This run uses the IHP SG13G2 PDK with a modified .lib file. The gates' delay, capacitance and power values were changed, so the results differ from those of the original IHP SG13G2. The other PDK files (.lef, .gds, wire RC) are unchanged.

$ cat src/rtl/pe_tile_pkg.sv
// Shared constants, config-bus payload layout and encodings for the CGRA PE tile.
package pe_tile_pkg;

  localparam int unsigned CFG_AW = 32;
  localparam int unsigned CFG_DW = 32;
  localparam int unsigned DW     = 16;
  localparam int unsigned NUM_IN = 20;
  localparam int unsigned SEL_W  = 5;
  localparam int unsigned OP_W   = 4;
  localparam int unsigned MODE_W = 2;

  localparam logic [7:0] FEAT_PE  = 8'h00;
  localparam logic [7:0] FEAT_CBA = 8'h01;
  localparam logic [7:0] FEAT_CBB = 8'h02;
  localparam logic [7:0] FEAT_SB  = 8'h03;

  localparam logic [7:0] REG_PE_CTRL = 8'h00;
  localparam logic [7:0] REG_CONST_A = 8'h01;
  localparam logic [7:0] REG_CONST_B = 8'h02;
  localparam logic [7:0] REG_SEL     = 8'h00;

  localparam logic [SEL_W-1:0] SB_SEL_PE = 5'd21;

  typedef enum logic [OP_W-1:0] {
    OP_ADD   = 4'd0,
    OP_SUB   = 4'd1,
    OP_MUL   = 4'd2,
    OP_AND   = 4'd3,
    OP_OR    = 4'd4,
    OP_XOR   = 4'd5,
    OP_SHL   = 4'd6,
    OP_LSR   = 4'd7,
    OP_ASR   = 4'd8,
    OP_UMIN  = 4'd9,
    OP_UMAX  = 4'd10,
    OP_PASSA = 4'd11
  } op_e;

  typedef enum logic [MODE_W-1:0] {
    MODE_BYPASS = 2'd0,
    MODE_REG    = 2'd1,
    MODE_CONST  = 2'd2
  } mode_e;

  typedef struct packed {
    logic [7:0]  reg_id;
    logic [7:0]  feat;
    logic [15:0] tile;
  } cfg_addr_t;

endpackage

$ cat src/rtl/pe_tile_top_alu.sv
// Combinational 16-bit PE ALU; every result wraps modulo 2^16.
module pe_alu
  import pe_tile_pkg::*;
(
  input  logic [DW-1:0] a,
  input  logic [DW-1:0] b,
  input  op_e           op,
  output logic [DW-1:0] result_c
);

  always_comb begin
    result_c = '0;
    case (op)
      OP_ADD:   result_c = a + b;
      OP_SUB:   result_c = a - b;
      OP_MUL:   result_c = a * b;
      OP_AND:   result_c = a & b;
      OP_OR:    result_c = a | b;
      OP_XOR:   result_c = a ^ b;
      OP_SHL:   result_c = a << b[3:0];
      OP_LSR:   result_c = a >> b[3:0];
      OP_ASR:   result_c = DW'($signed(a) >>> b[3:0]);
      OP_UMIN:  result_c = (a < b) ? a : b;
      OP_UMAX:  result_c = (a > b) ? a : b;
      OP_PASSA: result_c = a;
      default:  result_c = '0;
    endcase
  end

endmodule

$ cat src/rtl/pe_tile_top.sv
// CGRA PE tile: config registers, connection boxes, operand/result staging and switch box.
module pe_tile_top
  import pe_tile_pkg::*;
(
  input  logic              clk_in,
  input  logic              reset,
  input  logic [15:0]       tile_id,
  input  logic              config_en,
  input  logic [CFG_AW-1:0] config_addr_in,
  input  logic [CFG_DW-1:0] config_data_in,
  input  logic [DW-1:0]     in_BUS16_S0_T0,
  input  logic [DW-1:0]     in_BUS16_S0_T1,
  input  logic [DW-1:0]     in_BUS16_S0_T2,
  input  logic [DW-1:0]     in_BUS16_S0_T3,
  input  logic [DW-1:0]     in_BUS16_S0_T4,
  input  logic [DW-1:0]     in_BUS16_S1_T0,
  input  logic [DW-1:0]     in_BUS16_S1_T1,
  input  logic [DW-1:0]     in_BUS16_S1_T2,
  input  logic [DW-1:0]     in_BUS16_S1_T3,
  input  logic [DW-1:0]     in_BUS16_S1_T4,
  input  logic [DW-1:0]     in_BUS16_S2_T0,
  input  logic [DW-1:0]     in_BUS16_S2_T1,
  input  logic [DW-1:0]     in_BUS16_S2_T2,
  input  logic [DW-1:0]     in_BUS16_S2_T3,
  input  logic [DW-1:0]     in_BUS16_S2_T4,
  input  logic [DW-1:0]     in_BUS16_S3_T0,
  input  logic [DW-1:0]     in_BUS16_S3_T1,
  input  logic [DW-1:0]     in_BUS16_S3_T2,
  input  logic [DW-1:0]     in_BUS16_S3_T3,
  input  logic [DW-1:0]     in_BUS16_S3_T4,
  output logic [DW-1:0]     out_BUS16_S3_T1
);

  logic [DW-1:0]    in_bus [NUM_IN];
  cfg_addr_t        cfg_addr;
  logic             cfg_hit;
  logic             cfg_unused;

  op_e              op_q;
  logic             out_reg_en_q;
  mode_e            a_mode_q, b_mode_q;
  logic [DW-1:0]    const_a_q, const_b_q;
  logic [SEL_W-1:0] cba_sel_q, cbb_sel_q, sb_sel_q;

  logic [DW-1:0]    cb_a, cb_b, op_a, op_b, alu_res, pe_out;
  logic [DW-1:0]    a_q, b_q, res_q;
  logic [SEL_W-1:0] sb_idx;

  assign in_bus = '{in_BUS16_S0_T0, in_BUS16_S0_T1, in_BUS16_S0_T2, in_BUS16_S0_T3, in_BUS16_S0_T4,
                    in_BUS16_S1_T0, in_BUS16_S1_T1, in_BUS16_S1_T2, in_BUS16_S1_T3, in_BUS16_S1_T4,
                    in_BUS16_S2_T0, in_BUS16_S2_T1, in_BUS16_S2_T2, in_BUS16_S2_T3, in_BUS16_S2_T4,
                    in_BUS16_S3_T0, in_BUS16_S3_T1, in_BUS16_S3_T2, in_BUS16_S3_T3, in_BUS16_S3_T4};

  assign cfg_addr   = cfg_addr_t'(config_addr_in);
  assign cfg_hit    = config_en && (cfg_addr.tile == tile_id);
  assign cfg_unused = ^config_data_in[CFG_DW-1:16];

  // Config register file; unmapped feature/register pairs fall through untouched.
  always_ff @(posedge clk_in or negedge reset) begin
    if (!reset) begin
      op_q         <= OP_ADD;
      out_reg_en_q <= 1'b0;
      a_mode_q     <= MODE_BYPASS;
      b_mode_q     <= MODE_BYPASS;
      const_a_q    <= '0;
      const_b_q    <= '0;
      cba_sel_q    <= '0;
      cbb_sel_q    <= '0;
      sb_sel_q     <= '0;
    end else if (cfg_hit) begin
      if (cfg_addr.feat == FEAT_PE && cfg_addr.reg_id == REG_PE_CTRL) begin
        op_q         <= op_e'(config_data_in[3:0]);
        out_reg_en_q <= config_data_in[4];
        a_mode_q     <= mode_e'(config_data_in[6:5]);
        b_mode_q     <= mode_e'(config_data_in[8:7]);
      end
      if (cfg_addr.feat == FEAT_PE && cfg_addr.reg_id == REG_CONST_A)
        const_a_q <= config_data_in[DW-1:0];
      if (cfg_addr.feat == FEAT_PE && cfg_addr.reg_id == REG_CONST_B)
        const_b_q <= config_data_in[DW-1:0];
      if (cfg_addr.feat == FEAT_CBA && cfg_addr.reg_id == REG_SEL)
        cba_sel_q <= config_data_in[SEL_W-1:0];
      if (cfg_addr.feat == FEAT_CBB && cfg_addr.reg_id == REG_SEL)
        cbb_sel_q <= config_data_in[SEL_W-1:0];
      if (cfg_addr.feat == FEAT_SB && cfg_addr.reg_id == REG_SEL)
        sb_sel_q <= config_data_in[SEL_W-1:0];
    end
  end

  assign cb_a = (cba_sel_q < SEL_W'(NUM_IN)) ? in_bus[cba_sel_q] : '0;
  assign cb_b = (cbb_sel_q < SEL_W'(NUM_IN)) ? in_bus[cbb_sel_q] : '0;

  always_comb begin
    op_a = '0;
    op_b = '0;
    case (a_mode_q)
      MODE_BYPASS: op_a = cb_a;
      MODE_REG:    op_a = a_q;
      MODE_CONST:  op_a = const_a_q;
      default:     op_a = '0;
    endcase
    case (b_mode_q)
      MODE_BYPASS: op_b = cb_b;
      MODE_REG:    op_b = b_q;
      MODE_CONST:  op_b = const_b_q;
      default:     op_b = '0;
    endcase
  end

  pe_alu u_alu (
    .a        (op_a),
    .b        (op_b),
    .op       (op_q),
    .result_c (alu_res)
  );

  // Operand and result pipeline stages, always loading; the mode muxes decide use.
  always_ff @(posedge clk_in or negedge reset) begin
    if (!reset) begin
      a_q   <= '0;
      b_q   <= '0;
      res_q <= '0;
    end else begin
      a_q   <= cb_a;
      b_q   <= cb_b;
      res_q <= alu_res;
    end
  end

  assign pe_out = out_reg_en_q ? res_q : alu_res;
  assign sb_idx = sb_sel_q - 5'd1;

  // Switch box: 0 and 22..31 drive zero, 1..20 route an input track, 21 routes the PE.
  always_comb begin
    out_BUS16_S3_T1 = '0;
    if (sb_sel_q == SB_SEL_PE)
      out_BUS16_S3_T1 = pe_out;
    else if (sb_sel_q != '0 && sb_sel_q <= SEL_W'(NUM_IN))
      out_BUS16_S3_T1 = in_bus[sb_idx];
  end

endmodule

$ cat config.mk
export PLATFORM = ihp-sg13g2
export DESIGN_NAME = pe_tile_top
export DESIGN_NICKNAME = d
export VERILOG_FILES = /design/src/rtl/pe_tile_pkg.sv /design/src/rtl/pe_tile_top_alu.sv /design/src/rtl/pe_tile_top.sv
export SDC_FILE = /design/constraint.sdc
export NUM_CORES = 1
export LEC_CHECK = 0
export BUFFER_PORTS_ARGS = -buffer_cell sg13g2_buf_2
export CAP_MARGIN = 20
export CORE_ASPECT_RATIO = 0.6
export CORE_MARGIN = 30
export CORE_UTILIZATION = 61
export DETAILED_ROUTE_END_ITERATION = 16
export GPL_TIMING_DRIVEN = 0
export LIB_FILES = /design/modified/sg13g2_stdcell_typ_1p20V_25C.lib
export PLACE_DENSITY_LB_ADDON = 0.25
export REMOVE_ABC_BUFFERS = 1
export SLEW_MARGIN = 20
export SYNTH_ARGS = -nofsm -noshare
export SYNTH_HDL_FRONTEND = slang
export SYNTH_HIERARCHICAL = 1
export SYNTH_SLANG_ARGS = --single-unit
$ cat constraint.sdc
create_clock -name clk_in -period 3.87 [get_ports clk_in]
set_input_delay 0.5805 -clock clk_in [delete_from_list [all_inputs] [get_ports clk_in]]
set_output_delay 0.5805 -clock clk_in [all_outputs]
set_load 0.02 [all_outputs]
$ cat ihp-sg13g2_excerpts/config.mk
# Excerpt of ihp-sg13g2/config.mk
# The design's config.mk overrides what is set with ?=.
export DONT_USE_CELLS += \
sg13g2_lgcp_1 \
sg13g2_sighold \
sg13g2_slgcp_1 \
sg13g2_dfrbp_2
export IO_PLACER_V ?= Metal2
export IO_PLACER_H ?= Metal3
export CORE_MARGIN ?= 17.5
export PLACE_DENSITY ?= 0.65
export MIN_ROUTING_LAYER    ?= Metal2
export MAX_ROUTING_LAYER    ?= Metal5
$ cat ihp-sg13g2_excerpts/tech.lef
# Excerpt of ihp-sg13g2/lef/sg13g2_tech.lef
LAYER Metal1
  TYPE ROUTING ;
  DIRECTION HORIZONTAL ;
  PITCH 0.42 ;
  WIDTH 0.16 ;
END Metal1
LAYER Metal2
  TYPE ROUTING ;
  DIRECTION VERTICAL ;
  PITCH 0.48 ;
  WIDTH 0.20 ;
END Metal2
LAYER Metal3
  TYPE ROUTING ;
  DIRECTION HORIZONTAL ;
  PITCH 0.42 ;
  WIDTH 0.20 ;
END Metal3
LAYER Metal4
  TYPE ROUTING ;
  DIRECTION VERTICAL ;
  PITCH 0.48 ;
  WIDTH 0.20 ;
END Metal4
LAYER Metal5
  TYPE ROUTING ;
  DIRECTION HORIZONTAL ;
  PITCH 0.42 ;
  WIDTH 0.20 ;
END Metal5
# Excerpt of ihp-sg13g2/lef/sg13g2_stdcell.lef
SITE CoreSite
  CLASS CORE ;
  SIZE 0.48 BY 3.78 ;
END CoreSite
$ cat ihp-sg13g2_excerpts/setRC.tcl
# Excerpt of ihp-sg13g2/setRC.tcl
# Resistance in kohm and capacitance in pF, per um of wire. Final timing uses extracted values instead.
set_layer_rc -layer Metal2 -resistance 2.53519E-03 -capacitance 1.69121E-04
set_layer_rc -layer Metal3 -resistance 1.54329E-03 -capacitance 1.82832E-04
set_layer_rc -layer Metal4 -resistance 6.31424E-04 -capacitance 1.66454E-04
set_layer_rc -layer Metal5 -resistance 6.84051E-04 -capacitance 8.57431E-05
set_wire_rc -signal -resistance 2.07259E-03 -capacitance 1.73072E-04
set_wire_rc -clock -resistance 2.48603E-03 -capacitance 1.44812E-04
$ cat ihp-sg13g2_excerpts/modified/cells.lib
/* modified .lib (not the original values) */
/* Excerpt of the modified library that the flow read. Cells: for some kinds of gate, the type with
   the most total area after synthesis of run 1. Some cells of the worst setup path after synthesis
   of run 1 are included. Delay tables are given for some arcs of that path, cut to the rows and
   columns near its slews and loads. Where several tables fit an arc's edges, the slowest sets its
   delay; tables that set no delay on this path are left out. The other tables are samples, cut to
   their first index points. Other cells, attributes and tables are omitted. */
/* /design/modified/sg13g2_stdcell_typ_1p20V_25C.lib (modified) */
library (sg13g2_stdcell_typ_1p20V_25C) {
  delay_model : table_lookup;
  capacitive_load_unit (1,pf);
  leakage_power_unit : "1pW";
  time_unit : "1ns";
  voltage_unit : "1V";
  nom_voltage : 1.2;
  power_lut_template (POWER_7x7ds1) {
    variable_1 : input_transition_time;
    variable_2 : total_output_net_capacitance;
  }
  lu_table_template (TIMING_DELAY_7x7ds1) {
    variable_1 : input_net_transition;
    variable_2 : total_output_net_capacitance;
  }
  power_lut_template (passive_POWER_7x1ds1) {
    variable_1 : input_transition_time;
  }
  cell (sg13g2_a21oi_1) {
    area : 9.072;
    cell_leakage_power : 151.11;
    pin (Y) {
      direction : "output";
      function : "!((A1*A2)+B1)";
      max_capacitance : 0.3;
    }
    pin (A1) {
      direction : "input";
      capacitance : 0.00232072;
    }
    pin (A2) {
      direction : "input";
      capacitance : 0.00234811;
    }
    pin (B1) {
      direction : "input";
      capacitance : 0.00221628;
    }
  }
  cell (sg13g2_a22oi_1) {
    area : 10.8486;
    pin (Y) {
      direction : "output";
      function : "!((A1*A2)+(B1*B2))";
      max_capacitance : 0.3;
      timing () {
        related_pin : "B1";
        timing_sense : negative_unate;
        timing_type : combinational;
        when : "(A1 * !A2)";
        cell_rise (TIMING_DELAY_7x7ds1) {
          index_1 ("0.0186, 0.0966, 0.174");
          index_2 ("0.001, 0.0234");
          values ( \
            "0.0313567, 0.104107", \
            "0.0481765, 0.123875", \
            "0.0596491, 0.142799" \
          );
        }
      }
    }
    pin (A1) {
      direction : "input";
      capacitance : 0.00238978;
    }
    pin (A2) {
      direction : "input";
      capacitance : 0.00238368;
    }
    pin (B1) {
      direction : "input";
      capacitance : 0.00233916;
    }
    pin (B2) {
      direction : "input";
      capacitance : 0.00232185;
    }
  }
  cell (sg13g2_and2_1) {
    area : 9.072;
    cell_leakage_power : 227.056;
    pin (X) {
      direction : "output";
      function : "(A*B)";
      max_capacitance : 0.3;
    }
    pin (A) {
      direction : "input";
      capacitance : 0.00284767;
    }
    pin (B) {
      direction : "input";
      capacitance : 0.00284045;
    }
  }
  cell (sg13g2_and4_1) {
    area : 14.5152;
    pin (X) {
      direction : "output";
      function : "(A*B*C*D)";
      max_capacitance : 0.3;
      timing () {
        related_pin : "C";
        timing_sense : positive_unate;
        timing_type : combinational;
        cell_rise (TIMING_DELAY_7x7ds1) {
          index_1 ("0.0186, 0.0966");
          index_2 ("0.001, 0.0234");
          values ( \
            "0.108542, 0.175114", \
            "0.131188, 0.197991" \
          );
        }
      }
    }
    pin (A) {
      direction : "input";
      capacitance : 0.00265414;
    }
    pin (B) {
      direction : "input";
      capacitance : 0.00279528;
    }
    pin (C) {
      direction : "input";
      capacitance : 0.00279013;
    }
    pin (D) {
      direction : "input";
      capacitance : 0.00279905;
    }
  }
  cell (sg13g2_buf_1) {
    area : 7.2576;
    cell_leakage_power : 190.848;
    pin (X) {
      direction : "output";
      function : "A";
      max_capacitance : 0.3;
    }
    pin (A) {
      direction : "input";
      capacitance : 0.00178808;
    }
  }
  cell (sg13g2_buf_4) {
    area : 14.5152;
    pin (X) {
      direction : "output";
      function : "A";
      max_capacitance : 1.2;
      timing () {
        related_pin : "A";
        timing_sense : positive_unate;
        timing_type : combinational;
        cell_rise (TIMING_DELAY_7x7ds1) {
          index_1 ("0.0186, 0.0966");
          index_2 ("0.001, 0.0936, 0.156");
          values ( \
            "0.0460608, 0.0952068, 0.123821", \
            "0.0731653, 0.12308, 0.151546" \
          );
        }
      }
    }
    pin (A) {
      direction : "input";
      capacitance : 0.0029247;
    }
  }
  cell (sg13g2_dfrbpq_1) {
    area : 48.9888;
    cell_leakage_power : 775.984;
    pin (Q) {
      direction : "output";
      function : "IQ";
      max_capacitance : 0.3;
      timing () {
        related_pin : "CLK";
        timing_sense : non_unate;
        timing_type : rising_edge;
        cell_rise (TIMING_DELAY_7x7ds1) {
          index_1 ("0.0186, 0.0966, 0.174");
          index_2 ("0.001, 0.0234, 0.039");
          values ( \
            "0.121923, 0.172814, 0.2066", \
            "0.151229, 0.202568, 0.236445", \
            "0.171251, 0.222495, 0.256363" \
          );
        }
      }
    }
    pin (CLK) {
      direction : "input";
      capacitance : 0.00218805;
      internal_power () {
        rise_power (passive_POWER_7x1ds1) {
          index_1 ("0.0186, 0.0966");
          values ( \
            "0.00751182, 0.00724914" \
          );
        }
      }
    }
    pin (D) {
      direction : "input";
      capacitance : 0.0011215;
    }
    pin (RESET_B) {
      direction : "input";
      capacitance : 0.00401846;
    }
    ff (IQ,IQN) {
      clear : "RESET_B'";
      clocked_on : "CLK";
      next_state : "D";
    }
  }
  cell (sg13g2_inv_1) {
    area : 5.4432;
    cell_leakage_power : 124.746;
    pin (Y) {
      direction : "output";
      function : "!(A)";
      max_capacitance : 0.3;
      timing () {
        related_pin : "A";
        timing_sense : negative_unate;
        timing_type : combinational;
        cell_rise (TIMING_DELAY_7x7ds1) {
          index_1 ("0.0186, 0.0966");
          index_2 ("0.001, 0.0234");
          values ( \
            "0.0187139, 0.0772562", \
            "0.0362484, 0.115915" \
          );
        }
      }
    }
    pin (A) {
      direction : "input";
      capacitance : 0.00263805;
    }
  }
  cell (sg13g2_mux4_1) {
    area : 38.1024;
    cell_leakage_power : 1060.14;
    pin (X) {
      direction : "output";
      function : "(A0*(!S0*!S1))+(A1*(S0*!S1))+(A2*(!S0*S1))+(A3*(S0*S1))";
      max_capacitance : 0.3;
      timing () {
        related_pin : "A3";
        timing_sense : positive_unate;
        timing_type : combinational;
        cell_fall (TIMING_DELAY_7x7ds1) {
          index_1 ("0.0186, 0.0966");
          index_2 ("0.001, 0.0234, 0.039");
          values ( \
            "0.125302, 0.184391, 0.213621", \
            "0.147626, 0.206613, 0.236032" \
          );
        }
      }
      internal_power () {
        related_pin : "S1";
        rise_power (POWER_7x7ds1) {
          index_1 ("0.0186, 0.0966, 0.174");
          index_2 ("0.001, 0.0234");
          values ( \
            "0.00862631, 0.00897338", \
            "0.00896665, 0.00938703", \
            "0.00928211, 0.00960007" \
          );
        }
      }
    }
    pin (A0) {
      direction : "input";
      capacitance : 0.00239286;
    }
    pin (A1) {
      direction : "input";
      capacitance : 0.00237338;
    }
    pin (A2) {
      direction : "input";
      capacitance : 0.0023917;
    }
    pin (A3) {
      direction : "input";
      capacitance : 0.00244482;
    }
    pin (S0) {
      direction : "input";
      capacitance : 0.00709395;
    }
    pin (S1) {
      direction : "input";
      capacitance : 0.00431552;
    }
  }
  cell (sg13g2_nand2_1) {
    area : 7.2576;
    cell_leakage_power : 117.806;
    pin (Y) {
      direction : "output";
      function : "!(A*B)";
      max_capacitance : 0.3;
      timing () {
        related_pin : "B";
        timing_sense : negative_unate;
        timing_type : combinational;
        cell_rise (TIMING_DELAY_7x7ds1) {
          index_1 ("0.0186, 0.0966");
          index_2 ("0.001, 0.0234, 0.039");
          values ( \
            "0.0211833, 0.0721896, 0.106829", \
            "0.0417893, 0.106778, 0.14241" \
          );
        }
      }
      internal_power () {
        related_pin : "B";
        rise_power (POWER_7x7ds1) {
          index_1 ("0.0186, 0.0966");
          index_2 ("0.001, 0.0234");
          values ( \
            "0.00153452, 0.00165058", \
            "0.00141451, 0.0015435" \
          );
        }
      }
    }
    pin (A) {
      direction : "input";
      capacitance : 0.00239532;
    }
    pin (B) {
      direction : "input";
      capacitance : 0.00247184;
    }
  }
  cell (sg13g2_nor2_1) {
    area : 7.2576;
    cell_leakage_power : 219.747;
    pin (Y) {
      direction : "output";
      function : "!(A+B)";
      max_capacitance : 0.3;
    }
    pin (A) {
      direction : "input";
      capacitance : 0.00252376;
    }
    pin (B) {
      direction : "input";
      capacitance : 0.00242282;
    }
  }
  cell (sg13g2_nor2b_1) {
    area : 9.072;
    pin (Y) {
      direction : "output";
      function : "!(A+!B_N)";
      max_capacitance : 0.3;
      timing () {
        related_pin : "B_N";
        timing_sense : positive_unate;
        timing_type : combinational;
        cell_rise (TIMING_DELAY_7x7ds1) {
          index_1 ("0.0186, 0.0966, 0.174");
          index_2 ("0.001, 0.0234");
          values ( \
            "0.0668583, 0.188975", \
            "0.098049, 0.220396", \
            "0.1181, 0.240615" \
          );
        }
      }
    }
    pin (A) {
      direction : "input";
      capacitance : 0.00242649;
    }
    pin (B_N) {
      direction : "input";
      capacitance : 0.00188072;
    }
  }
  cell (sg13g2_o21ai_1) {
    area : 9.072;
    cell_leakage_power : 345.727;
    pin (Y) {
      direction : "output";
      function : "!((A1+A2)*B1)";
      max_capacitance : 0.3;
      timing () {
        related_pin : "A1";
        timing_sense : negative_unate;
        timing_type : combinational;
        cell_fall (TIMING_DELAY_7x7ds1) {
          index_1 ("0.0186, 0.0966");
          index_2 ("0.001, 0.0234");
          values ( \
            "0.0342936, 0.104624", \
            "0.054177, 0.130651" \
          );
        }
      }
    }
    pin (A1) {
      direction : "input";
      capacitance : 0.0030344;
    }
    pin (A2) {
      direction : "input";
      capacitance : 0.00300654;
    }
    pin (B1) {
      direction : "input";
      capacitance : 0.00288867;
    }
  }
  cell (sg13g2_or2_1) {
    area : 9.072;
    cell_leakage_power : 160.853;
    pin (X) {
      direction : "output";
      function : "(A+B)";
      max_capacitance : 0.3;
    }
    pin (A) {
      direction : "input";
      capacitance : 0.001975;
    }
    pin (B) {
      direction : "input";
      capacitance : 0.0018377;
    }
  }
  cell (sg13g2_or4_1) {
    area : 14.5152;
    pin (X) {
      direction : "output";
      function : "(A+B+C+D)";
      max_capacitance : 0.3;
      timing () {
        related_pin : "B";
        timing_sense : positive_unate;
        timing_type : combinational;
        cell_fall (TIMING_DELAY_7x7ds1) {
          index_1 ("0.0186, 0.0966, 0.174");
          index_2 ("0.001, 0.0234, 0.039");
          values ( \
            "0.14506, 0.214606, 0.247596", \
            "0.166281, 0.235953, 0.269087", \
            "0.182126, 0.252286, 0.285608" \
          );
        }
      }
    }
    pin (A) {
      direction : "input";
      capacitance : 0.00207028;
    }
    pin (B) {
      direction : "input";
      capacitance : 0.00199772;
    }
    pin (C) {
      direction : "input";
      capacitance : 0.00197151;
    }
    pin (D) {
      direction : "input";
      capacitance : 0.00190583;
    }
  }
  cell (sg13g2_xnor2_1) {
    area : 14.5152;
    cell_leakage_power : 463.545;
    pin (Y) {
      direction : "output";
      function : "!(A^B)";
      max_capacitance : 0.3;
    }
    pin (A) {
      direction : "input";
      capacitance : 0.00590288;
    }
    pin (B) {
      direction : "input";
      capacitance : 0.00534273;
    }
  }
  cell (sg13g2_xor2_1) {
    area : 14.5152;
    pin (X) {
      direction : "output";
      function : "(A^B)";
      max_capacitance : 0.3;
      timing () {
        related_pin : "A";
        timing_sense : positive_unate;
        timing_type : combinational;
        when : "!B";
        cell_rise (TIMING_DELAY_7x7ds1) {
          index_1 ("0.0186, 0.0966");
          index_2 ("0.001, 0.0234");
          values ( \
            "0.0395095, 0.113102", \
            "0.0597861, 0.133006" \
          );
        }
      }
    }
    pin (A) {
      direction : "input";
      capacitance : 0.00603253;
    }
    pin (B) {
      direction : "input";
      capacitance : 0.00539239;
    }
  }
}
Results with the modified .lib:
=== Cells and area after synthesis of run 1, for the excerpt's cell types ===
{| class="wikitable"
|+ Cells by type
! cell type !! number !! total area (um^2)
|-
| mux4_1 || 181 || 6,896.5
|-
| dfrbpq_1 || 104 || 5,094.8
|-
| nand2_1 || 357 || 2,591.0
|-
| xnor2_1 || 174 || 2,525.6
|-
| o21ai_1 || 272 || 2,467.6
|-
| buf_1 || 228 || 1,654.7
|-
| nor2_1 || 221 || 1,603.9
|-
| a21oi_1 || 151 || 1,369.9
|-
| a22oi_1 || 123 || 1,334.4
|-
| xor2_1 || 80 || 1,161.2
|-
| and2_1 || 61 || 553.4
|-
| buf_4 || 29 || 420.9
|-
| inv_1 || 74 || 402.8
|-
| or2_1 || 43 || 390.1
|-
| or4_1 || 26 || 377.4
|-
| nor2b_1 || 36 || 326.6
|-
| and4_1 || 3 || 43.5
|-
| types not in the excerpt (22) || 804 || 10,962.6
|-
| all cells || 2,967 || 40,177.1
|}

=== Cell delays on the worst setup path before layout of run 1 ===
No wires, ideal clock.

* Path type: input to output
* Input arrival: 0.5805 ns

{| class="wikitable"
|+ Arcs
! cell type !! arc !! edges !! input slew (ns) !! output load (pF) !! arc delay (ns)
|-
| mux2_1 || A0 to X || fall to fall || 0.0000 || 0.0024 || 0.0688
|-
| mux4_1 || A3 to X || fall to fall || 0.0242 || 0.0023 || 0.1304
|-
| a22oi_1 || A2 to Y || fall to rise || 0.0272 || 0.0019 || 0.0385
|-
| nor2b_1 || B_N to Y || rise to rise || 0.0318 || 0.0058 || 0.0983
|-
| o21ai_1 || A1 to Y || rise to fall || 0.0619 || 0.0066 || 0.0639
|-
| buf_8 || A to X || fall to fall || 0.0461 || 0.0230 || 0.0546
|-
| nand2_1 || B to Y || fall to rise || 0.0163 || 0.0109 || 0.0430
|-
| xor2_1 || A to X || rise to rise || 0.0454 || 0.0108 || 0.0788
|-
| xor2_1 || B to X || rise to rise || 0.0652 || 0.0103 || 0.0810
|-
| xnor2_1 || B to Y || rise to rise || 0.0631 || 0.0107 || 0.0676
|-
| xnor2_1 || B to Y || rise to rise || 0.0672 || 0.0215 || 0.1049
|-
| mux2_1 || S to X || rise to rise || 0.1132 || 0.0069 || 0.0999
|-
| [6 not listed] || -- || -- || -- || -- || --
|-
| nand3_1 || B to Y || fall to rise || 0.0159 || 0.0030 || 0.0275
|-
| buf_4 || A to X || rise to rise || 0.0342 || 0.0083 || 0.0554
|-
| and4_1 || C to X || rise to rise || 0.0174 || 0.0023 || 0.1119
|-
| a221oi_1 || C1 to Y || rise to fall || 0.0290 || 0.0066 || 0.0232
|-
| buf_8 || A to X || fall to fall || 0.0486 || 0.0179 || 0.0542
|-
| or4_1 || B to X || fall to fall || 0.0152 || 0.0024 || 0.1486
|-
| nand4_1 || C to Y || fall to rise || 0.0322 || 0.0022 || 0.0339
|-
| a21o_1 || A2 to X || rise to rise || 0.0267 || 0.0024 || 0.0509
|-
| nand4_1 || A to Y || rise to fall || 0.0144 || 0.0035 || 0.0605
|-
| mux2_1 || A0 to X || fall to fall || 0.0639 || 0.0022 || 0.0874
|-
| a22oi_1 || B1 to Y || fall to rise || 0.0248 || 0.0026 || 0.0379
|-
| nand2b_1 || B to Y || rise to fall || 0.0348 || 0.0200 || 0.1001
|}

* Arrival time: 2.6401 ns
* Required time: 3.2895 ns
* Path slack: 0.6494 ns

Results with the modified .lib:
==> results of run 1 <==
cells by family (layout without fill, tap and decap cells):
kind of cell	after synthesis	after routing	synth area share (%)
compound gates	638	638	16.0
xor+xnor	254	254	9.18
buf+inv	438	1053	9.64
flops	104	104	12.7
mux	449	449	29.3
simple gates	1084	1084	23.2
worst max-delay path by stage:
stage | cells after the start | end | slack (ns) | start
2_1_floorplan | 24 | out_BUS16_S3_T1[15] | -1.33 | cbb_sel_q[2]
3_3_place_gp | 23 | out_BUS16_S3_T1[15] | -3.65 | cbb_sel_q[2]
3_5_place_dp | 34 | out_BUS16_S3_T1[14] | -0.79 | cba_sel_q[0]
4_1_cts | 35 | out_BUS16_S3_T1[15] | 0.002 | cbb_sel_q[2]
5_1_grt | 37 | out_BUS16_S3_T1[15] | -0.14 | cbb_sel_q[4]
6_report | 35 | out_BUS16_S3_T1[15] | -0.03 | cbb_sel_q[3]
layout make-up:
type | instances | area (sq um) | area share [%]
Multi-Input combinational cell | 2425 | 31500 | 67.3
Timing Repair Buffer | 940 | 8560 | 18.3
Sequential cell | 104 | 5110 | 10.9
Clock buffer | 33 | 1210 | 2.58
Inverter | 80 | 463 | 0.988
cell usage in the layout (no fill, tap or decap), types with 84 or more instances in the layout:
| cell | n |
|---|---|
| sg13g2_xnor2_1 | 174 |
| sg13g2_a22oi_1 | 123 |
| sg13g2_nand2b_1 | 86 |
| sg13g2_nor2_1 | 214 |
| sg13g2_dfrbpq_1 | 96 |
| sg13g2_buf_2 | 514 |
| sg13g2_o21ai_1 | 272 |
| sg13g2_nand2_1 | 338 |
| sg13g2_nand3_1 | 84 |
| sg13g2_mux4_1 | 181 |
| sg13g2_a21oi_1 | 148 |
| sg13g2_mux2_1 | 263 |
| sg13g2_buf_1 | 356 |
registers in the layout, indices dropped and copies added, names as in the netlist:
name,flops
a_mode_q,2
a_q,16
b_mode_q,2
b_q,16
cba_sel_q,5
cbb_sel_q,5
const_a_q,16
const_b_q,16
op_q,4
out_reg_en_q,1
res_q,16
sb_sel_q,5
where the power goes:
| part | switching (mW) | internal (mW) |
|---|---|---|
| combinational | 1.78 | 1.17 |
| clock | 0.348 | 0.892 |
| sequential | 0.00769 | 1.02 |
synthesized netlist by cell type, drive strengths merged:
| cell | number | area, sq um |
|---|---|---|
| mux2 | 268 | 4860 |
| and3 | 12 | 152 |
| inv | 80 | 454 |
| o21ai | 272 | 2470 |
| nand4 | 33 | 359 |
| nand3b | 13 | 165 |
| and4 | 4 | 59.9 |
| a21oi | 151 | 1370 |
| a22oi | 123 | 1330 |
| nand3 | 84 | 762 |
| nand2 | 363 | 2660 |
| nor2b | 37 | 339 |
| or2 | 43 | 390 |
| or4 | 26 | 377 |
| nor2 | 231 | 1710 |
| a21o | 46 | 584 |
| xor2 | 80 | 1160 |
| nand2b | 89 | 807 |
| nor4 | 29 | 414 |
| or3 | 9 | 114 |
| nor3 | 50 | 475 |
| dfrbpq | 104 | 5090 |
| a221oi | 46 | 668 |
| xnor2 | 174 | 2530 |
| mux4 | 181 | 6900 |
| and2 | 61 | 553 |
| buf | 358 | 3420 |
layer usage:
| metal | part of all wire, % | up-vias |
|---|---|---|
| Metal1 | - | 12100 |
| Metal2 | 39 | 12600 |
| Metal3 | 43 | 2838 |
| Metal4 | 14 | 384 |
| Metal5 | 4.6 | - |
critical path: cells and delay by family (launching register included):
kind            cells  cell delay, ns
flops               1            0.21
simple gates       12            1.35
compound gates      7            0.38
xor+xnor            2            0.16
buf+inv            12            0.83
mux                 2            0.24
timing repair:
action | in CTS | in global routing
resized for setup | 172 | 148
endpoints found under the setup margin | 19 | 16
hold buffers | 0 | 0
setup buffers | 67 | 114
pin swaps | 30 | 83
endpoints found under the hold margin | 0 | 0
==> impl_metrics.sql, run 1 <==
INSERT INTO impl_metrics (metric_group, metric, value, unit) VALUES
('routing', 'detail_route.wirelength.metal2', '58000', 'microns'),
('clock_tree', 'cts_max_level', '4', ''),
('placement', 'dp_hpwl', '121000', 'microns'),
('cells_and_area', 'postLayoutCellArea', '0.0468', 'sq mm'),
('clock_tree', 'clock_sink_count', '104', ''),
('outcome', 'failed_checks', 'setup timing', ''),
('clock_tree', 'root_buffer', 'sg13g2_buf_16', ''),
('routing', 'drt_wl_total', '150000', 'microns'),
('clock_tree', 'tritoncts', 'done', ''),
('die', 'core_region_area', '0.0650', 'sq mm'),
('die', 'rows', '52', ''),
('flow_run', 'maxCapViolations', '0', ''),
('sta', 'pins_over_their_fanout_limit', '0', ''),
('global_routing', 'use_metal4', '3.67', '%'),
('global_routing', 'maximum_number_of_pins_on_one_net_before_global_route_repair', '9', ''),
('clock_tree', 'worst_setup_hold_path_clk_slew', '0.01', 'ns'),
('synthesis', 'number_of_standard_cells_after_synthesis', '2967', ''),
('sta', 'fmax', '256', 'MHz'),
('die', 'design.die.area', '0.101', 'sq mm'),
('worst_hold_path', 'timing.hold.worst.class', 'register to register', ''),
('routing', 'routed-wl-metal3', '64200', 'microns'),
('die', 'total_number_of_tap_cells', '0', ''),
('power', 'totalPowerFinal', '5.21', 'mW'),
('outcome', 'outcome', 'finished, violations left', ''),
('setup_path', 'critPathMaxStageDelay', '0.33', 'ns'),
('setup_path', 'timing.reg2reg.worst_path_depth', '33', ''),
('global_routing', 'number_of_antenna_violations_at_the_first_check_in_global_routing', '0', ''),
('routing', 'route.detailed.drc', '0', ''),
('sta', 'timing.final.ws_setup', '-0.0341', 'ns'),
('die', 'dieHeight', '259', 'microns'),
('placement', 'pre_cts_slack', '-0.786', 'ns'),
('sta', 'finClkSkew', '0.00417', 'ns'),
('sta', 'slew_viol_final', '0', ''),
('global_routing', 'via_count_of_the_first_global_routing_pass', '25900', ''),
('worst_hold_path', 'hold-path-cell-count', '1', ''),
('global_routing', 'gr-usage-all-layers', '18.0', '%'),
('cells_and_area', 'post_synthesis_to_final_layout_area_growth', '16.6', '%'),
('worst_hold_path', 'timing.hold.worst_endpoint', 'const_b_q[3]', ''),
('sta', 'whs', '0.234', 'ns'),
('cells_and_area', 'finish.utilization', '72.1', '%'),
('worst_hold_path', 'hp-start', 'const_b_q[3]', ''),
('setup_path', 'worst_path_most_repeated_cell', 'sg13g2_buf_2', ''),
('synthesis', 'sequential_element_share_of_the_synthesized_area', '12.7', '%'),
('setup_path', 'worst-setup-path-type', 'register to output pin', ''),
('sta', 'tns', '-0.0341', 'ns'),
('synthesis', 'postSynthRegisterBits', '104', ''),
('sta', 'rsz0062_at_grt', 'true', ''),
('cells_and_area', 'filler_cell_count', '3001', ''),
('routing', 'ant_nets', '0', ''),
('routing', 'vias', '27900', ''),
('setup_path', 'slowest_cell_on_the_critical_path', 'sg13g2_nor2_1', ''),
('routing', 'wire_per_inst', '41.8', 'microns'),
('global_routing', 'grt_use_metal2', '38.3', '%'),
('setup_path', 'critical_path.reg2reg.endpoint', 'res_q[15]', ''),
('global_routing', 'grt-ovfl-total', '0', ''),
('die', 'fp.dieW', '391', 'microns'),
('sta', 'finalHoldViolCount', '0', ''),
('global_routing', 'use_metal3', '29.2', '%'),
('power', 'max-vdd-ir-drop', '17200', 'uV'),
('sta', 'report.final.setup_viol', '1', ''),
('global_routing', 'grt_pass1_wl', '207000', 'microns'),
('power', 'p_leak', '2490', 'nW'),
('power', 'powerDensity', '111', 'mW/mm^2'),
('placement', 'globalplace.congestion', '0.620', ''),
('cells_and_area', 'drive_above_1_share', '20.2', '%'),
('sta', 'worst_max_slew_pin_slew', '0.399', 'ns'),
('routing', 'dr_wl_metal4', '20600', 'microns'),
('routing', 'via_per_inst', '7.80', ''),
('setup_path', 'worst_flop_to_flop_path_startpoint', 'cbb_sel_q[3]', ''),
('placement', 'dpl_cell_area', '0.0431', 'sq mm'),
('synthesis', 'yosysUniqueCellTypes', '39', '');
(Power assumes the default switching activity.)
==> run 2: changes to the inputs <==
Settings changed: ABC_AREA set to 1, CORE_UTILIZATION 61 to 60.
Results with the modified .lib:
==> run 2 against run 1 <==
The run ends with fanout limit unresolved. Via count rose by 14%. Cell count rose by 24%. Power fell by 57%. First-iteration DRC count rose by 17%. Maximum frequency rose by 2.9%. Critical path type unchanged. Largest cell class unchanged.
==> impl_metrics.sql, run 2 <==
INSERT INTO impl_metrics (metric_group, metric, value, unit) VALUES
('global_routing', 'top_usage_layer', 'Metal2', ''),
('sta', 'pins_over_their_fanout_limit', '1', ''),
('die', 'core_region_area', '0.0649', 'sq mm'),
('sta', 'worst_max_slew_pin_slew', '0.703', 'ns'),
('setup_path', 'crit_path_start_kind', 'register', ''),
('routing', 'dr_wl_metal4', '23300', 'microns'),
('clock_tree', 'root_buffer', 'sg13g2_buf_16', ''),
('clock_tree', 'cts.path.max_buffers', '2', ''),
('setup_path', 'worst-setup-path-type', 'register to output pin', ''),
('placement', 'place_inst', '4384', ''),
('synthesis', 'muxShareOfSynthArea', '0.599', '%'),
('sta', 'tns', '0', 'ns'),
('routing', 'drt_wl_total', '152000', 'microns'),
('outcome', 'outcome', 'finished, violations left', ''),
('die', 'dieHeight', '259', 'microns'),
('placement', 'pre_cts_slack', '-0.575', 'ns'),
('clock_tree', 'clk-insertion-delay-late', '0.13', 'ns'),
('cells_and_area', 'post_synthesis_to_final_layout_area_growth', '11.2', '%'),
('synthesis', 'most_instantiated_cells_after_synthesis', 'sg13g2_a21oi_1 (831), sg13g2_nand2_1 (585), sg13g2_inv_1 (454)', ''),
('cells_and_area', 'instances_no_fill', '4428', ''),
('synthesis', 'synthMostInstantiatedCell', 'sg13g2_a21oi_1', ''),
('sta', 'finalCriticalPeriod', '3.79', 'ns'),
('power', 'max-vdd-ir-drop', '3130', 'uV'),
('clock_tree', 'cts_inserted_buffers', '17', ''),
('die', 'initial_utilization', '60.7', '%'),
('clock_tree', 'tritoncts', 'done', ''),
('cells_and_area', 'postLayoutCellArea', '0.0438', 'sq mm'),
('die', 'design.die.area', '0.101', 'sq mm'),
('flow_run', 'maxCapViolations', '0', ''),
('synthesis', 'synth_compound_gate_area_share', '35.6', '%'),
('die', 'total_number_of_tap_cells', '0', ''),
('cells_and_area', 'final_cell_mix', 'sg13g2_a21oi_1 (825), sg13g2_nand2_1 (572), sg13g2_buf_2 (477)', ''),
('routing', 'initialDrtViolationCount', '3874', ''),
('synthesis', 'syn_avg_cell_area', '10.1', 'sq um'),
('outcome', 'failed_checks', 'fanout limit', ''),
('synthesis', 'parity_gate_share_of_the_synthesized_area_counting_xor_and_xnor_cells', '8.62', '%'),
('routing', 'vias', '31700', ''),
('setup_path', 'critical_path.reg2reg.endpoint', 'res_q[6]', ''),
('worst_hold_path', 'hp-start', 'sb_sel_q[4]', ''),
('clock_tree', 'cts-hold-fix-buffers', '0', ''),
('synthesis', 'synth-main-ff-cell', 'sg13g2_dfrbpq_1', ''),
('sta', 'slew_viol_final', '0', ''),
('clock_tree', 'cts_max_level', '4', ''),
('global_routing', 'grt_use_metal2', '37.8', '%'),
('global_routing', 'via_count_of_the_first_global_routing_pass', '29500', ''),
('setup_path', 'worst-r2r-setup-slack', '0.97', 'ns'),
('synthesis', 'dominant_combinational_cell_family_by_area_after_synthesis', 'compound AO/OA/AOI/OAI gates', ''),
('placement', 'dpl_cell_area', '0.0424', 'sq mm'),
('routing', 'route.detailed.drc', '0', ''),
('placement', 'dp_hpwl', '127000', 'microns'),
('synthesis', 'post_synth_main_area_contributors', 'sg13g2_a21oi_1 (19%), sg13g2_dfrbpq_1 (13%), sg13g2_nand2_1 (11%), sg13g2_o21ai_1 (9.3%), sg13g2_xnor2_1 (6.3%)', ''),
('sta', 'report.final.setup_viol', '0', ''),
('routing', 'via_per_inst', '7.16', ''),
('cells_and_area', 'drive_above_1_share', '15.1', '%'),
('routing', 'detail_route.wirelength.metal2', '51800', 'microns'),
('setup_path', 'worst_flop_to_flop_path_startpoint', 'cba_sel_q[3]', ''),
('setup_path', 'cp_data_required_time', '3.29', 'ns'),
('synthesis', 'synth_warnings', '4', ''),
('synthesis', 'sequential_element_share_of_the_synthesized_area', '12.9', '%'),
('die', 'number_of_top_level_pins', '419', ''),
('clock_tree', 'worst_setup_hold_path_clk_slew', '0.01', 'ns'),
('die', 'fp.dieW', '391', 'microns'),
('routing', 'drtPass1Iterations', '7', ''),
('placement', 'globalplace.congestion', '0.613', ''),
('worst_hold_path', 'timing.hold.worst_endpoint', 'sb_sel_q[4]', ''),
('global_routing', 'grt-ovfl-total', '0', ''),
('sta', 'slew_limit_headroom', '72.0', '%'),
('sta', 'whs', '0.206', 'ns'),
('global_routing', 'use_metal3', '32.0', '%'),
('sta', 'finClkSkew', '0.00715', 'ns'),
('routing', 'wire_per_inst', '34.3', 'microns'),
('routing', 'routed-wl-metal3', '68700', 'microns'),
('setup_path', 'worst-path-max-fanout', '8', ''),
('routing', 'ant_nets', '0', ''),
('global_routing', 'use_metal4', '3.74', '%'),
('cells_and_area', 'finalNetCount', '4825', ''),
('synthesis', 'yosysUniqueCellTypes', '38', ''),
('synthesis', 'number_of_standard_cells_after_synthesis', '3893', ''),
('setup_path', 'worst_path_most_repeated_cell', 'sg13g2_buf_2', ''),
('sta', 'finalHoldViolCount', '0', ''),
('die', 'rows', '52', ''),
('power', 'p_leak', '2430', 'nW'),
('global_routing', 'gr-usage-all-layers', '18.8', '%'),
('setup_path', 'slowest_cell_on_the_critical_path', 'sg13g2_nor4_2', ''),
('setup_path', 'timing.reg2reg.worst_path_depth', '25', ''),
('worst_hold_path', 'hold-path-cell-count', '2', ''),
('worst_hold_path', 'timing.hold.worst.class', 'register to register', ''),
('setup_path', 'timing.critical_path.arrival', '3.21', 'ns'),
('synthesis', 'synth_simple_gate_area_share', '25.5', '%'),
('cells_and_area', 'antenna_cells', '0', ''),
('setup_path', 'worst_setup_path_end_kind', 'output pin', ''),
('placement', 'place.port_buffers', '402', ''),
('global_routing', 'number_of_antenna_violations_at_the_first_check_in_global_routing', '0', ''),
('synthesis', 'postSynthRegisterBits', '104', ''),
('power', 'powerDensity', '50.9', 'mW/mm^2'),
('sta', 'period_share', '98.0', '%'),
('synthesis', 'yosys.area.top_type', 'sg13g2_a21oi_1', ''),
('synthesis', 'synth.top_cell.area_share', '19.1', '%'),
('cells_and_area', 'filler_cell_count', '3696', ''),
('sta', 'timing.final.ws_setup', '0.0769', 'ns'),
('global_routing', 'maximum_number_of_pins_on_one_net_before_global_route_repair', '17', ''),
('sta', 'fmax', '264', 'MHz'),
('setup_path', 'critPathMaxStageDelay', '0.22', 'ns'),
('global_routing', 'grt_pass1_wl', '217000', 'microns'),
('synthesis', 'synth_area', '0.0394', 'sq mm'),
('clock_tree', 'clock_sink_count', '104', ''),
('cells_and_area', 'final_common_cell', 'sg13g2_a21oi_1', '');
## run 2: cell count changes after synthesis, sizes merged, moves of 26 or more
cell	change
a21oi	+701
inv	+402
mux2	-255
nand2	+252
mux4	-181
o21ai	+130
and2	-48
a21o	-40
a22oi	+40
nor2	+38
nand3	+34
nand2b	-33
nor3	-32
nor4	-26
## run 2: worst max-delay path by stage
stage	startpoint	end	slack (ns)	depth (start not counted)
2_1_floorplan	cbb_sel_q[2]	out_BUS16_S3_T1[13]	-1.13	34
3_3_place_gp	cbb_sel_q[2]	out_BUS16_S3_T1[6]	-3.98	29
3_5_place_dp	cba_sel_q[3]	out_BUS16_S3_T1[10]	-0.58	45
4_1_cts	cbb_sel_q[2]	out_BUS16_S3_T1[10]	0.01	48
5_1_grt	cba_sel_q[2]	out_BUS16_S3_T1[6]	-0.01	44
6_report	cba_sel_q[3]	out_BUS16_S3_T1[10]	0.08	34
## run 2: power breakdown
part           total (mW)  switching, mW  internal [mW]
clock               0.901          0.284          0.616
sequential          0.973        0.00260          0.970
combinational       0.355          0.197          0.158
total                2.23          0.483           1.74
## run 2: worst max-delay path: cells and delay by family (launching register included)
family	cells	cell delay, ns
AND/OR/NAND/NOR	15	1.44
flip-flops	1	0.18
AO/OA/AOI/OAI	5	0.26
buffers and inverters	14	1.19
## run 2: cell type report
cell class,instances,area (sq um),area share (%)
multi-input combinational,2956,27900,63.6
sequential,104,5100,11.7
clock buffer,25,844,1.93
inverter,482,2710,6.18
timing repair buffer,861,7280,16.6
## run 2: metrics by stage
step / total power [mW] / util [%]
4_1_cts: 2.21 / 66.9
6_report: 2.23 / 67.5
5_1_grt: 2.30 / 67.5
2_1_floorplan: 1.10 / -
3_5_place_dp: 1.31 / 65.3
3_3_place_gp: 1.30 / 60.4
## run 2: metal layers
| layer | part of all wire [%] | vias up |
|---|---|---|
| Metal1 | - | 14100 |
| Metal2 | 34 | 13900 |
| Metal3 | 45 | 3212 |
| Metal4 | 15 | 515 |
| Metal5 | 5.4 | - |
## run 2: cells by family (layout without fill, tap and decap cells)
family	after synthesis	count (layout)
and+or+nand+nor	1237	1237
buffers and inverters	833	1368
muxes	13	13
AOI/OAI and AO/OA	1472	1472
xor gates and xnor gates	234	234
DFF	104	104
## run 2: what timing repair did
action                                  in CTS  in global routing
cloned                                       0                  0
pin swaps                                    7                 11
setup buffers                               10                 16
endpoints found under the setup margin      16                 16
gates resized for setup                     64                 87
==> run 3: changes to the inputs <==
Settings changed: ABC_AREA 1 to unset.
Results with the modified .lib:
==> run 3 against run 2 <==
The run ends with setup timing unresolved. Worst hold slack better by 0.027 ns. Sequential power up 5%. Largest power group is now combinational logic. Utilization grew 3.1 points. Critical path depth up 11. Maximum frequency decreased by 4.2%. Flip-flop and latch count unchanged.
==> impl_metrics.sql, run 3 (same netlist as run 1, synthesis figures left out) <==
INSERT INTO impl_metrics (metric_group, metric, value, unit) VALUES
('outcome', 'outcome', 'finished, violations left', ''),
('outcome', 'failed_checks', 'setup timing', ''),
('sta', 'rsz0062_at_grt', 'true', ''),
('placement', 'dp_hpwl', '122000', 'microns'),
('setup_path', 'critical_path.reg2reg.endpoint', 'res_q[6]', ''),
('global_routing', 'gr-usage-all-layers', '17.5', '%'),
('setup_path', 'worst_path_most_repeated_cell', 'sg13g2_buf_1', ''),
('setup_path', 'critPathMaxStageDelay', '0.15', 'ns'),
('routing', 'drtPass1Iterations', '6', ''),
('routing', 'vias', '27500', ''),
('sta', 'report.final.setup_viol', '3', ''),
('global_routing', 'via_count_of_the_first_global_routing_pass', '25500', ''),
('setup_path', 'worst-r2r-setup-slack', '0.79', 'ns'),
('placement', 'place_inst', '3375', ''),
('setup_path', 'timing.critical_path.arrival', '3.38', 'ns'),
('power', 'power.share.switching', '41.2', '%'),
('setup_path', 'worst_flop_to_flop_path_startpoint', 'cba_sel_q[0]', ''),
('placement', 'pre_cts_slack', '-0.814', 'ns'),
('cells_and_area', 'final_cell_mix', 'sg13g2_buf_2 (511), sg13g2_nand2_1 (340), sg13g2_buf_1 (340)', ''),
('worst_hold_path', 'timing.hold.worst.class', 'register to register', ''),
('flow_run', 'maxCapViolations', '0', ''),
('die', 'initial_utilization', '61.3', '%'),
('die', 'number_of_top_level_pins', '419', ''),
('power', 'max-vdd-ir-drop', '4710', 'uV'),
('clock_tree', 'clock_sink_count', '104', ''),
('clock_tree', 'tritoncts', 'done', ''),
('placement', 'globalplace.congestion', '0.609', ''),
('cells_and_area', 'final_common_cell', 'sg13g2_buf_2', ''),
('sta', 'worst_max_slew_pin_slew', '0.420', 'ns'),
('cells_and_area', 'finalNetCount', '3945', ''),
('setup_path', 'worst-path-max-fanout', '8', ''),
('clock_tree', 'cts_max_level', '4', ''),
('die', 'total_number_of_tap_cells', '0', ''),
('setup_path', 'cp_data_required_time', '3.29', 'ns'),
('power', 'clock_power_share', '24.4', '%'),
('routing', 'route.detailed.drc', '0', ''),
('power', 'totalPowerFinal', '5.10', 'mW'),
('setup_path', 'timing.reg2reg.worst_path_depth', '45', ''),
('worst_hold_path', 'hold-path-cell-count', '1', ''),
('sta', 'finalCriticalPeriod', '3.96', 'ns'),
('sta', 'fmax', '252', 'MHz'),
('worst_hold_path', 'hp-start', 'const_a_q[7]', ''),
('cells_and_area', 'antenna_cells', '0', ''),
('setup_path', 'worst_setup_path_end_kind', 'output pin', ''),
('clock_tree', 'clk-insertion-delay-late', '0.14', 'ns'),
('global_routing', 'grt-ovfl-total', '0', ''),
('sta', 'period_share', '102', '%'),
('die', 'design.die.area', '0.103', 'sq mm'),
('global_routing', 'maximum_number_of_pins_on_one_net_before_global_route_repair', '9', ''),
('placement', 'dpl_cell_area', '0.0431', 'sq mm'),
('die', 'fp.dieW', '394', 'microns'),
('setup_path', 'crit_path_start_kind', 'primary input', ''),
('sta', 'finalHoldViolCount', '0', ''),
('routing', 'routed-wl-metal3', '65900', 'microns'),
('die', 'dieHeight', '260', 'microns'),
('power', 'powerDensity', '110', 'mW/mm^2'),
('setup_path', 'timing.critical_path.from', 'in_BUS16_S0_T2[2]', ''),
('power', 'p_leak', '2560', 'nW'),
('cells_and_area', 'instances_no_fill', '3548', ''),
('clock_tree', 'cts.path.max_buffers', '3', ''),
('clock_tree', 'root_buffer', 'sg13g2_buf_16', ''),
('setup_path', 'worst-setup-path-type', 'primary input to output pin', ''),
('clock_tree', 'worst_setup_hold_path_clk_slew', '0.01', 'ns'),
('cells_and_area', 'post_synthesis_to_final_layout_area_growth', '15.1', '%'),
('cells_and_area', 'postLayoutCellArea', '0.0463', 'sq mm'),
('routing', 'wire_per_inst', '41.5', 'microns'),
('placement', 'place.port_buffers', '402', ''),
('die', 'rows', '52', ''),
('sta', 'pins_over_their_fanout_limit', '0', ''),
('routing', 'topRoutingLayerUsed', 'Metal5', ''),
('routing', 'via_per_inst', '7.76', ''),
('sta', 'timing.final.ws_setup', '-0.0908', 'ns'),
('global_routing', 'number_of_antenna_violations_at_the_first_check_in_global_routing', '0', ''),
('power', 'p_switching', '2.10', 'mW'),
('die', 'core_region_area', '0.0656', 'sq mm'),
('routing', 'initialDrtViolationCount', '3367', ''),
('setup_path', 'slowest_cell_on_the_critical_path', 'sg13g2_mux4_1', ''),
('clock_tree', 'cts_inserted_buffers', '25', ''),
('power', 'sequentialPowerShare', '20.1', '%'),
('sta', 'slew_limit_headroom', '83.3', '%'),
('routing', 'ant_nets', '0', ''),
('power', 'comb_power_share', '55.5', '%'),
('global_routing', 'grt_pass1_wl', '205000', 'microns'),
('sta', 'slew_viol_final', '0', ''),
('sta', 'finClkSkew', '0.00622', 'ns'),
('routing', 'detail_route.wirelength.metal2', '57600', 'microns'),
('routing', 'drt_wl_total', '147000', 'microns'),
('worst_hold_path', 'timing.hold.worst_endpoint', 'const_a_q[7]', ''),
('cells_and_area', 'filler_cell_count', '3117', ''),
('cells_and_area', 'drive_above_1_share', '19.6', '%'),
('power', 'p_int', '3.00', 'mW'),
('routing', 'dr_wl_metal4', '18000', 'microns');
run 3: worst max-delay path: cells and delay by family:
kind / cells / cell delay (ns)
compound gates: 7 / 0.44
xor+xnor: 3 / 0.22
buf+inv: 26 / 1.28
mux: 4 / 0.46
simple gates: 5 / 0.43
run 3: layout make-up:
type	count	area (sq um)	share of cell area, %
Multi-Input combinational cell	2425	31500	68.0
Timing Repair Buffer	906	8030	17.3
Sequential cell	104	5110	11.0
Clock buffer	33	1210	2.61
Inverter	80	455	0.984
run 3: power by group through the flow:
stage / Clock (mW) / Sequential (mW) / Combinational (mW)
after floorplan: 0 / 1.02 / 1.72
after global placement: 0 / 1.03 / 2.35
after detailed placement: 0 / 1.03 / 2.52
after CTS: 1.23 / 1.02 / 2.62
after global routing: 1.28 / 1.03 / 3.03
final: 1.24 / 1.02 / 2.83
run 3: what timing repair did:
action                                  in CTS  in global routing
setup buffers                               72                 80
gates resized for setup                    180                 79
endpoints found under the setup margin      19                 16
pin swaps                                   36                 44
hold buffers                                 0                  0
run 3: metrics by stage:
step | hold slack [ns] | util (%) | TNS [ns]
after floorplan | 0.221 | - | -21.31
after global placement | 0.228 | 61.6 | -97.04
after detailed placement | 0.229 | 65.7 | -8.39
after CTS | 0.233 | 69.2 | 0
after global routing | 0.241 | 70.6 | -0.784
final | 0.233 | 70.6 | -0.158
run 3: routing by layer:
layer / vias up / track usage [%]
Metal1: 12000 / -
Metal4: 361 / 2.76
Metal3: 2646 / 29.7
Metal2: 12600 / 36.9
Metal5: - / 1.51
run 3: worst max path at each step:
| stage | endpoint | slack [ns] | cells past startpoint |
|---|---|---|---|
| floorplan | out_BUS16_S3_T1[15] | -1.33 | 24 |
| global route | out_BUS16_S3_T1[6] | -0.22 | 48 |
| finish | out_BUS16_S3_T1[6] | -0.09 | 45 |
| global placement | out_BUS16_S3_T1[15] | -3.66 | 23 |
| CTS | out_BUS16_S3_T1[15] | 0.002 | 36 |
| detailed placement | out_BUS16_S3_T1[14] | -0.81 | 34 |
